### config.mk
export PLATFORM = asap7
export DESIGN_NAME = sram_ctrl
export DESIGN_NICKNAME = d
export VERILOG_FILES = /design/src/rtl/sram_ctrl.sv
export SDC_FILE = /design/constraint.sdc
export NUM_CORES = 1
export LEC_CHECK = 0
export ABC_AREA = 1
export BUFFER_PORTS_ARGS = -buffer_cell BUFx2_ASAP7_75t_R
export CAP_MARGIN = 20
export CORE_UTILIZATION = 35
export CORNER = BC
export CTS_CLUSTER_SIZE = 28
export DETAILED_ROUTE_END_ITERATION = 7
export GPL_TIMING_DRIVEN = 0
export PLACE_DENSITY = 0.64
export SLEW_MARGIN = 30
export SYNTH_ARGS = -nofsm -noshare
export SYNTH_HDL_FRONTEND = slang
export SYNTH_SLANG_ARGS = --single-unit
### constraint.sdc
# times in ps, capacitances in fF
create_clock -name clk -period 310 [get_ports clk]
set_clock_uncertainty 15 [all_clocks]
set_input_delay 93 -clock clk [delete_from_list [all_inputs] [get_ports clk]]
set_output_delay 93 -clock clk [all_outputs]
set_load 1 [all_outputs]
### src/rtl/sram_ctrl.sv
// Purpose: word-bus responder that runs each 32-bit request as four byte cycles on an async 512Kx8 SRAM.
// Latency: read 1+4*(1+ACCESS_CYCLES), write 1+4*(2+ACCESS_CYCLES) cycles from strobe seen in idle to s_wait low.
// Backpressure: s_wait stays high until the single completion cycle; the master holds strobe/addr/data until then.
module sram_ctrl #(
  parameter int ACCESS_CYCLES = 2
) (
  input  logic        clk,
  input  logic        reset_n,
  input  logic [16:0] s_addr,
  input  logic [31:0] s_wrdata,
  input  logic        s_wren,
  input  logic        s_strobe,
  output logic        s_wait,
  output logic [31:0] s_rddata,
  output logic [18:0] sram_a,
  input  logic [7:0]  sram_dq_in,
  output logic [7:0]  sram_dq_out,
  output logic        sram_dq_oe,
  output logic        sram_ce_n,
  output logic        sram_oe_n,
  output logic        sram_we_n
);

  typedef enum logic [2:0] {
    ST_IDLE   = 3'd0,
    ST_SETUP  = 3'd1,
    ST_ACCESS = 3'd2,
    ST_HOLD   = 3'd3,
    ST_DONE   = 3'd4
  } state_t;

  // Access counter reloads to ACCESS_CYCLES-1 and counts down to zero.
  localparam logic [3:0] CNT_INIT = 4'(ACCESS_CYCLES - 1);

  state_t      state;
  state_t      state_nxt;
  logic [1:0]  byte_idx;
  logic [1:0]  idx_nxt;
  logic [3:0]  cnt;
  logic [16:0] addr_q;
  logic [16:0] addr_src;
  logic [31:0] wrdata_q;
  logic        wren_q;

  // Completion is a pure decode of the registered state, so it is high in reset.
  assign s_wait = (state != ST_DONE);

  // Next-state and next byte index; address comes straight from the bus on the accepting cycle.
  always_comb begin
    state_nxt = state;
    idx_nxt   = byte_idx;
    addr_src  = (state == ST_IDLE) ? s_addr : addr_q;
    case (state)
      ST_IDLE: begin
        if (s_strobe) begin
          state_nxt = ST_SETUP;
          idx_nxt   = 2'd0;
        end
      end
      ST_SETUP: state_nxt = ST_ACCESS;
      ST_ACCESS: begin
        if (cnt == 4'd0) begin
          if (wren_q) begin
            state_nxt = ST_HOLD;
          end else if (byte_idx == 2'd3) begin
            state_nxt = ST_DONE;
          end else begin
            state_nxt = ST_SETUP;
            idx_nxt   = byte_idx + 2'd1;
          end
        end
      end
      ST_HOLD: begin
        if (byte_idx == 2'd3) begin
          state_nxt = ST_DONE;
        end else begin
          state_nxt = ST_SETUP;
          idx_nxt   = byte_idx + 2'd1;
        end
      end
      ST_DONE: state_nxt = ST_IDLE;
      default: state_nxt = ST_IDLE;
    endcase
  end

  // Byte sequencer, access counter, request latches and registered pins (pins decoded from the next state).
  always_ff @(posedge clk or negedge reset_n) begin
    if (!reset_n) begin
      state       <= ST_IDLE;
      byte_idx    <= 2'd0;
      cnt         <= 4'd0;
      addr_q      <= 17'd0;
      wrdata_q    <= 32'd0;
      wren_q      <= 1'b0;
      s_rddata    <= 32'd0;
      sram_a      <= 19'd0;
      sram_dq_out <= 8'd0;
      sram_dq_oe  <= 1'b0;
      sram_ce_n   <= 1'b1;
      sram_oe_n   <= 1'b1;
      sram_we_n   <= 1'b1;
    end else begin
      state    <= state_nxt;
      byte_idx <= idx_nxt;
      if (state == ST_IDLE && s_strobe) begin
        addr_q   <= s_addr;
        wrdata_q <= s_wrdata;
        wren_q   <= s_wren;
      end
      if (state == ST_SETUP) begin
        cnt <= CNT_INIT;
      end else if (state == ST_ACCESS && cnt != 4'd0) begin
        cnt <= cnt - 4'd1;
      end
      // Read data is sampled while OE_n is still low at the end of the last access cycle.
      if (state == ST_ACCESS && cnt == 4'd0 && !wren_q) begin
        s_rddata[{byte_idx, 3'b000} +: 8] <= sram_dq_in;
      end
      if (state_nxt == ST_SETUP) begin
        sram_a <= {addr_src, idx_nxt};
      end
      // Write data is loaded entering Access and kept through Hold for data hold time.
      if (state == ST_SETUP && wren_q) begin
        sram_dq_out <= wrdata_q[{byte_idx, 3'b000} +: 8];
      end
      sram_ce_n  <= !(state_nxt == ST_SETUP || state_nxt == ST_ACCESS || state_nxt == ST_HOLD);
      sram_oe_n  <= !(state_nxt == ST_ACCESS && !wren_q);
      sram_we_n  <= !(state_nxt == ST_ACCESS && wren_q);
      sram_dq_oe <= wren_q && (state_nxt == ST_ACCESS || state_nxt == ST_HOLD);
    end
  end

endmodule

==> qor.yml, run 1 <==
tns_ps: 0
post-route-worst-setup-slack_ps: 29.5
max_freq_mhz: 3570
most-common-layout-cells: "148 x BUFx2, 122 x DFFASRHQNx1, 122 x TIEHIx1"
drtIter0Drc: 107
crit_fanout: 7
place_congestion: 0.536
rsz0062_at_grt: "no"
routed_wl_um: 1910
arrival_ps: 172
powerDensity_mw_per_mm2: 30100
dp_hpwl_um: 1400
ctsHoldBuffers: 0
cts.sinks: 122
end_kind: "primary output"
whs_ps: 23.3
die_w_um: 18.1
drtAntennaViolNets: 0
clk_latency_ps: 63
die-area_um2: 328
slowest_delay_ps: 43
start_kind: "register"
port_buffers: 124
synthesis.area_um2: 90.9
grt_start_max_net_pins: 51
hold_viol: 0
fin_crit_ps: 280
worst_pin_slew_ps: 96.9
place_area_um2: 109
required_ps: 202
place_ws_ps: 42.6
grt_pass1_wl_um: 2990
design_area_um2: 114
area_delta_synth_final_pct: 25.8
start_util_pct: 35.6
vias: 6245
row_count: 59
hp-class: "reg2reg"
ys_types: 26
cap_violations: 0
yosys_warnings: 1
fillCellCount: 1366
grt_usage_pct: 7.27
cts_tree: "built"
synth_top_cell_area_share_pct: 50.9
post_cts_resized: 0
worstSetupPathType: "reg2out"
synthCells: 630
relSlewSlack_pct: 69.7
p_leak_nw: 51.4
nNetsFinal: 957
setup_viol: 0
fp.dieH_um: 18.1
antenna_cells: 0
wl_per_cell_um: 1.86
final_cells: 1027
cts_setup_buffers: 0
slew_viol_final: 0
fin_crit_sh_pct: 90.5
status: "completed"
ys_ff_latch: 122
final_common_cell: "BUFx2"
drc: 0
first_pass_iters: 4
cts_root_buf: "BUFx4"
clockBufferDepth: 2
vias_per_cell: 6.08
reg2reg_slack_ps: 50
pin_count: 125
peakVddDrop_mv: 8.04
htreeDepth: 4
numCtsBuffers: 17
overflow: 0
synthTopCellsByArea: "DFFASRHQNx1 51%, NOR2x1 11%, AO21x1 9.8%, INVx1 5.4%, NAND2x2 4.0%"
ys_seq_area_share_pct: 50.9
dp.cells: 995
synth_area_per_cell_um2: 0.144
yosysTopAreaCell: "DFFASRHQNx1"
core_area_um2: 255
drive_gt1_share_pct: 25.2
grt_pass1_vias: 5855
crit_chain: "BUFx6f > NAND2x2 > OR2x2 > BUFx2"
slowest_stage: "DFFASRHQNx1"
clk_pin_slew_ps: 14
## final timing paths
| kind | start | to | cells after the start |
|---|---|---|---|
| worst max-delay path | state[1] | s_wait | 4 |
| worst min-delay path | sram_dq_out[5] | sram_dq_out[5] | 1 |
| worst max register to register | wren_q | sram_a[14] | 7 |
| worst min register to register | sram_dq_out[5] | sram_dq_out[5] | 1 |
| max in group asynchronous | reset_n | sram_oe_n | 2 |
| min in group asynchronous | reset_n | sram_a[5] | 1 |
## logic make-up after synthesis
family / after synthesis / synth area share [%]
compound gates: 154 / 16.7
other cells: 1 / 0.0481
simple gates: 204 / 23.4
buf+inv: 148 / 8.70
xor+xnor: 1 / 0.176
flops: 122 / 50.9
## critical path: cells and delay by family (launching register included)
| kind | cells | cell delay, ps |
|---|---|---|
| buffers and inverters | 2 | 32 |
| flip-flops | 1 | 43 |
| AND/OR/NAND/NOR | 2 | 31 |
## stage by stage
step           power, mW  util, %
6_report            3.44     44.7
5_1_grt             3.57     44.7
4_1_cts             3.47     44.7
3_5_place_dp        2.81     42.8
3_3_place_gp        2.80     42.5
2_1_floorplan       2.46        -
## metal layers
| metal | part of all wire [%] | wire [um] | global-route usage, % |
|---|---|---|---|
| M2 | 39 | 745 | 16.3 |
| M3 | 50 | 945 | 14.7 |
| M4 | 7.2 | 137 | 2.24 |
| M5 | 4.1 | 78 | 2.42 |
| M6 | 0 | 0 | 0 |
| M7 | 0 | 0 | 0 |
## Yosys cell counts
master / instances
AND2x2: 3
AND3x1: 1
AND4x1: 1
AO21x1: 102
AO22x1: 16
AOI21x1: 7
BUFx12f: 1
BUFx2: 25
BUFx3: 1
BUFx6f: 3
DFFASRHQNx1: 122
INVx1: 112
INVx2: 4
INVx3: 1
INVx4: 1
NAND2x1: 30
NAND2x2: 25
NAND3x1: 18
NAND3x2: 1
NOR2x1: 116
NOR2x2: 3
NOR3x1: 4
OAI21x1: 29
OR2x2: 2
TIEHIx1: 1
XOR2x2: 1
## power breakdown
group	internal, mW	total, mW	switching (mW)
Sequential	0.978	1.14	0.162
Combinational	0.692	1.64	0.950
Clock	0.378	0.656	0.278
## state kept, by name (all words and copies together), names as in the netlist
name	flops
sram_ce_n	1
addr_q	17
byte_idx	2
sram_dq_out	8
sram_dq_oe	1
s_rddata	32
state	3
sram_we_n	1
sram_a	19
wren_q	1
cnt	4
sram_oe_n	1
wrdata_q	32
## final cells by class
type	instances	area (um^2)	share of cell area (%)
inverter	118	5.29	4.63
clock inverter	12	1.05	0.918
clock buffer	20	3.95	3.46
sequential	122	46.2	40.5
tie	122	5.34	4.67
tap	118	3.44	3.01
timing repair buffer	126	9.71	8.49
buffer	30	2.61	2.28
multi-input combinational	359	36.7	32.1
Note: power is estimated with default switching activity, not from simulation.
==> inputs of run 2 (changes only) <==
Settings changed: CORE_UTILIZATION 35 to 25, PLACE_DENSITY 0.64 to 0.52.
==> run 2 against run 1 <==
Against the previous run:
- combinational power barely moved
- design area rose by 0.74%
- fmax rose by 0.65%
- sequential power barely moved
- largest power group unchanged
- highest routed layer unchanged
==> qor.yml, run 2 (synthesis results as in run 1) <==
start_kind: "register"
area_delta_synth_final_pct: 26.7
power_frac_seq_pct: 32.8
cap_violations: 0
swShare_pct: 39.4
port_buffers: 124
cts_root_buf: "BUFx4"
reg_top3: "s_rddata: 32 flops, wrdata_q: 32 flops, sram_a: 19 flops"
drive_gt1_share_pct: 25.0
setup_viol: 0
routed_wl_um: 2110
p_clk_share_pct: 19.8
hold_viol: 0
crit_chain: "BUFx6f > NAND2x2 > OR2x2 > BUFx2"
worst_pin_slew_ps: 104
status: "completed"
worstSetupPathType: "reg2out"
cts.sinks: 122
crit_fanout: 7
htreeDepth: 4
vias: 6144
place_congestion: 0.537
fin_crit_sh_pct: 89.9
relSlewSlack_pct: 67.5
cts_tree: "built"
rsz0062_at_grt: "no"
slowest_delay_ps: 43
overflow: 0
drtAntennaViolNets: 0
antenna_cells: 0
pin_count: 125
final_cells: 1047
required_ps: 202
dp_hpwl_um: 1560
slew_viol_final: 0
nNetsFinal: 957
clk_latency_ps: 63
first_pass_iters: 4
die-area_um2: 444
hp-class: "reg2reg"
end_kind: "primary output"
clockBufferDepth: 2
fp.dieH_um: 21.1
most-common-layout-cells: "149 x BUFx2, 122 x DFFASRHQNx1, 122 x TIEHIx1"
final_common_cell: "BUFx2"
numCtsBuffers: 17
wl_per_cell_um: 2.02
die_w_um: 21.1
clk_pin_slew_ps: 11
fin_crit_ps: 279
drtIter0Drc: 72
powerDensity_mw_per_mm2: 30200
slowest_stage: "DFFASRHQNx1"
peakVddDrop_mv: 6.49
grt_usage_pct: 5.98
grt_pass1_wl_um: 3190
pwr-share-comb_pct: 47.4
internal_power_mw: 2.11
final_util_pct: 32.1
core_area_um2: 359
power_mw: 3.48
drc: 0
arrival_ps: 171
vias_per_cell: 5.87
row_count: 70
cts_setup_buffers: 0
grt_pass1_vias: 5835
tns_ps: 0
p_leak_nw: 51.6
post_cts_resized: 0
switching_power_mw: 1.37
grt_start_max_net_pins: 49
start_util_pct: 25.3
ctsHoldBuffers: 0
max_freq_mhz: 3590
dp.cells: 1017
## run 2: layout make-up
class | count | area [um^2]
Fill cell | 1747 | 244
Sequential cell | 122 | 46.2
Multi-Input combinational cell | 359 | 36.7
Timing Repair Buffer | 126 | 9.71
Tie cell | 122 | 5.34
Inverter | 118 | 5.29
Clock buffer | 25 | 4.84
Tap cell | 140 | 4.08
Buffer | 30 | 2.61
Clock inverter | 5 | 0.365
## run 2: path summary, 6_finish.rpt
path / startpoint / to / slack, ps / depth (start not counted)
worst max register to register: wren_q / sram_a[17] / 41 / 7
worst min register to register: sram_dq_out[5] / sram_dq_out[5] / 23 / 1
worst min-delay path: sram_dq_out[5] / sram_dq_out[5] / 23 / 1
min in group asynchronous: reset_n / sram_a[6] / 26 / 1
max in group asynchronous: reset_n / sram_oe_n / 164 / 2
worst max-delay path: state[1] / s_wait / 31 / 4
## run 2: stage by stage
stage / hold slack, ps / worst slack (ps) / area (um^2)
after floorplan: 21.9 / 70.8 / 96.2
after global placement: 23.3 / -27.5 / 109
after detailed placement: 23.3 / 42.2 / 110
after CTS: 21.9 / 29.4 / 115
after global routing: 22.4 / 22.9 / 115
final: 23.2 / 31.3 / 115
## run 2: metal layers
layer	wire (um)	part of all wire (%)	GRT usage [%]	vias to the layer above
M1	-	-	-	2355
M2	871	41	13.6	3417
M3	1010	48	11.6	273
M4	136	6.4	2.03	99
M5	91	4.3	2.21	0
M6	0	0	0	0
M7	0	0	0	-
## run 2: power groups by stage
| stage | Sequential [mW] | Clock, mW | Combinational [mW] |
|---|---|---|---|
| 5_1_grt | 1.16 | 0.720 | 1.75 |
| 2_1_floorplan | 1.14 | 0 | 1.33 |
| 3_5_place_dp | 1.15 | 0 | 1.67 |
| 4_1_cts | 1.14 | 0.703 | 1.68 |
| 6_report | 1.14 | 0.689 | 1.65 |
| 3_3_place_gp | 1.16 | 0 | 1.66 |
## run 2: critical path, delay by kind of cell, from the launching register on
family,cells,cell delay [ps]
AND/OR/NAND/NOR,2,31
buffers and inverters,2,32
flip-flops,1,43
==> inputs of run 3 (changes only) <==
Settings changed: GPL_TIMING_DRIVEN 0 to 1.
==> run 3 against run 2 <==
Against the previous run:
- sequential share of layout area rose by 0.54 points
- combinational power fell by 4%
- clock-buffer cell count fell by 1
- global-route usage fell by 0.14 points
- routed wire length fell by 4.9%
- critical path depth fell by 1
- fmax fell by 6.3%
- critical path type unchanged
- critical endpoint unchanged
- largest cell class unchanged
==> qor.yml, run 3 (synthesis results as in run 1) <==
vias: 5906
grt_pass1_vias: 5782
crit_fanout: 6
nNetsFinal: 936
start_util_pct: 25.3
slew_viol_final: 0
pin_count: 125
slowest_stage: "DFFASRHQNx1"
setup_viol: 0
die-area_um2: 444
crit_chain: "NAND2x2 > OR2x2 > BUFx2"
clk_pin_slew_ps: 11
cts_tree: "built"
grt_pass1_wl_um: 3120
cts.sinks: 122
slowest_delay_ps: 68
worstSetupPathType: "reg2out"
fillCellCount: 1759
first_pass_iters: 4
routed-wl-m4_um: 114
final_common_cell: "BUFx2"
start_kind: "register"
core_area_um2: 359
htreeDepth: 4
most-common-layout-cells: "124 x BUFx2, 122 x DFFASRHQNx1, 122 x TIEHIx1"
wl_m3_um: 946
die_w_um: 21.1
cap_violations: 0
grt_start_max_net_pins: 101
vias_per_cell: 5.75
clk_latency_ps: 63
tns_ps: 0
end_kind: "primary output"
fp.dieH_um: 21.1
row_count: 70
reg_top3: "s_rddata: 32 flops, wrdata_q: 32 flops, sram_a: 19 flops"
area_delta_synth_final_pct: 25.0
arrival_ps: 189
routed_wl_um: 2010
rsz0062_at_grt: "no"
required_ps: 202
fin_crit_sh_pct: 95.9
cts_root_buf: "BUFx4"
worst_pin_slew_ps: 216
post_cts_resized: 0
drtIter0Drc: 128
top_layer_used: "M5"
port_buffers: 124
drc: 0
max_freq_mhz: 3360
crit_buf_inv: 1
fin_crit_ps: 297
drive_gt1_share_pct: 23.5
clockBufferDepth: 2
overflow: 0
status: "completed"
peakVddDrop_mv: 6.01
grt_usage_pct: 5.84
hp-class: "in2async"
powerDensity_mw_per_mm2: 30400
p_leak_nw: 50.1
relSlewSlack_pct: 32.6
routedLengthm2_um: 848
antenna_cells: 0
ctsHoldBuffers: 0
dp_hpwl_um: 1450
wl_per_cell_um: 1.96
drtAntennaViolNets: 0
cts_setup_buffers: 0
final_util_pct: 31.6
place_congestion: 0.530
numCtsBuffers: 17
hold_viol: 0
crit_family: "flip-flops"
[run 3: cell types whose count changed in the layout (fill, tap and decap cells not counted), sizes merged]
| cell | before | now |
|---|---|---|
| BUF | 181 | 159 |
| INV | 123 | 126 |
[run 3: report_power, final]
part           internal (mW)  total (mW)  switching [mW]
Combinational          0.679        1.59           0.908
Sequential             0.978        1.16           0.183
Clock                  0.438       0.704           0.266
Total                   2.10        3.45            1.36
[run 3: area by class of cell]
| class | instances | area [um^2] | share of cell area, % |
|---|---|---|---|
| clock buffers | 24 | 4.72 | 4.16 |
| repair buffers | 135 | 10.6 | 9.33 |
| tie cells | 122 | 5.34 | 4.70 |
| clock inverters | 8 | 0.656 | 0.577 |
| inverters | 118 | 5.29 | 4.66 |
| multi-input cells | 359 | 36.7 | 32.3 |
| well taps | 140 | 4.08 | 3.59 |
| flip-flops and latches | 122 | 46.2 | 40.7 |
[run 3: through the flow]
step | instances | worst slack [ps] | power [mW] | hold slack (ps) | instance area [um^2]
2_1_floorplan | 751 | 70.8 | 2.46 | 21.9 | 96.2
3_3_place_gp | 996 | 39.5 | 2.77 | 23.3 | 108
3_5_place_dp | 996 | 48.0 | 2.77 | 23.6 | 108
4_1_cts | 1028 | 8.60 | 3.49 | 21.9 | 114
5_1_grt | 1028 | 3.64 | 3.61 | 20.0 | 114
6_report | 1028 | 12.6 | 3.45 | 19.1 | 114
[run 3: metal layers]
| metal | up-vias | global-route usage [%] |
|---|---|---|
| M1 | 2315 | - |
| M2 | 3254 | 13.2 |
| M3 | 240 | 11.1 |
| M4 | 97 | 1.93 |
| M5 | 0 | 2.48 |
| M6 | 0 | 0 |
| M7 | - | 0 |
[run 3: path summary, 6_finish.rpt]
kind | startpoint | depth (start not counted) | end | slack, ps
max | state[0] | 3 | s_wait | 13
min | reset_n | 1 | sram_a[6] | 19
max reg2reg | state[2] | 4 | wrdata_q[4] | 42
min reg2reg | sram_dq_out[5] | 1 | sram_dq_out[5] | 24
max in group asynchronous | reset_n | 2 | s_rddata[11] | 172
min in group clk | sram_dq_out[5] | 1 | sram_dq_out[5] | 24
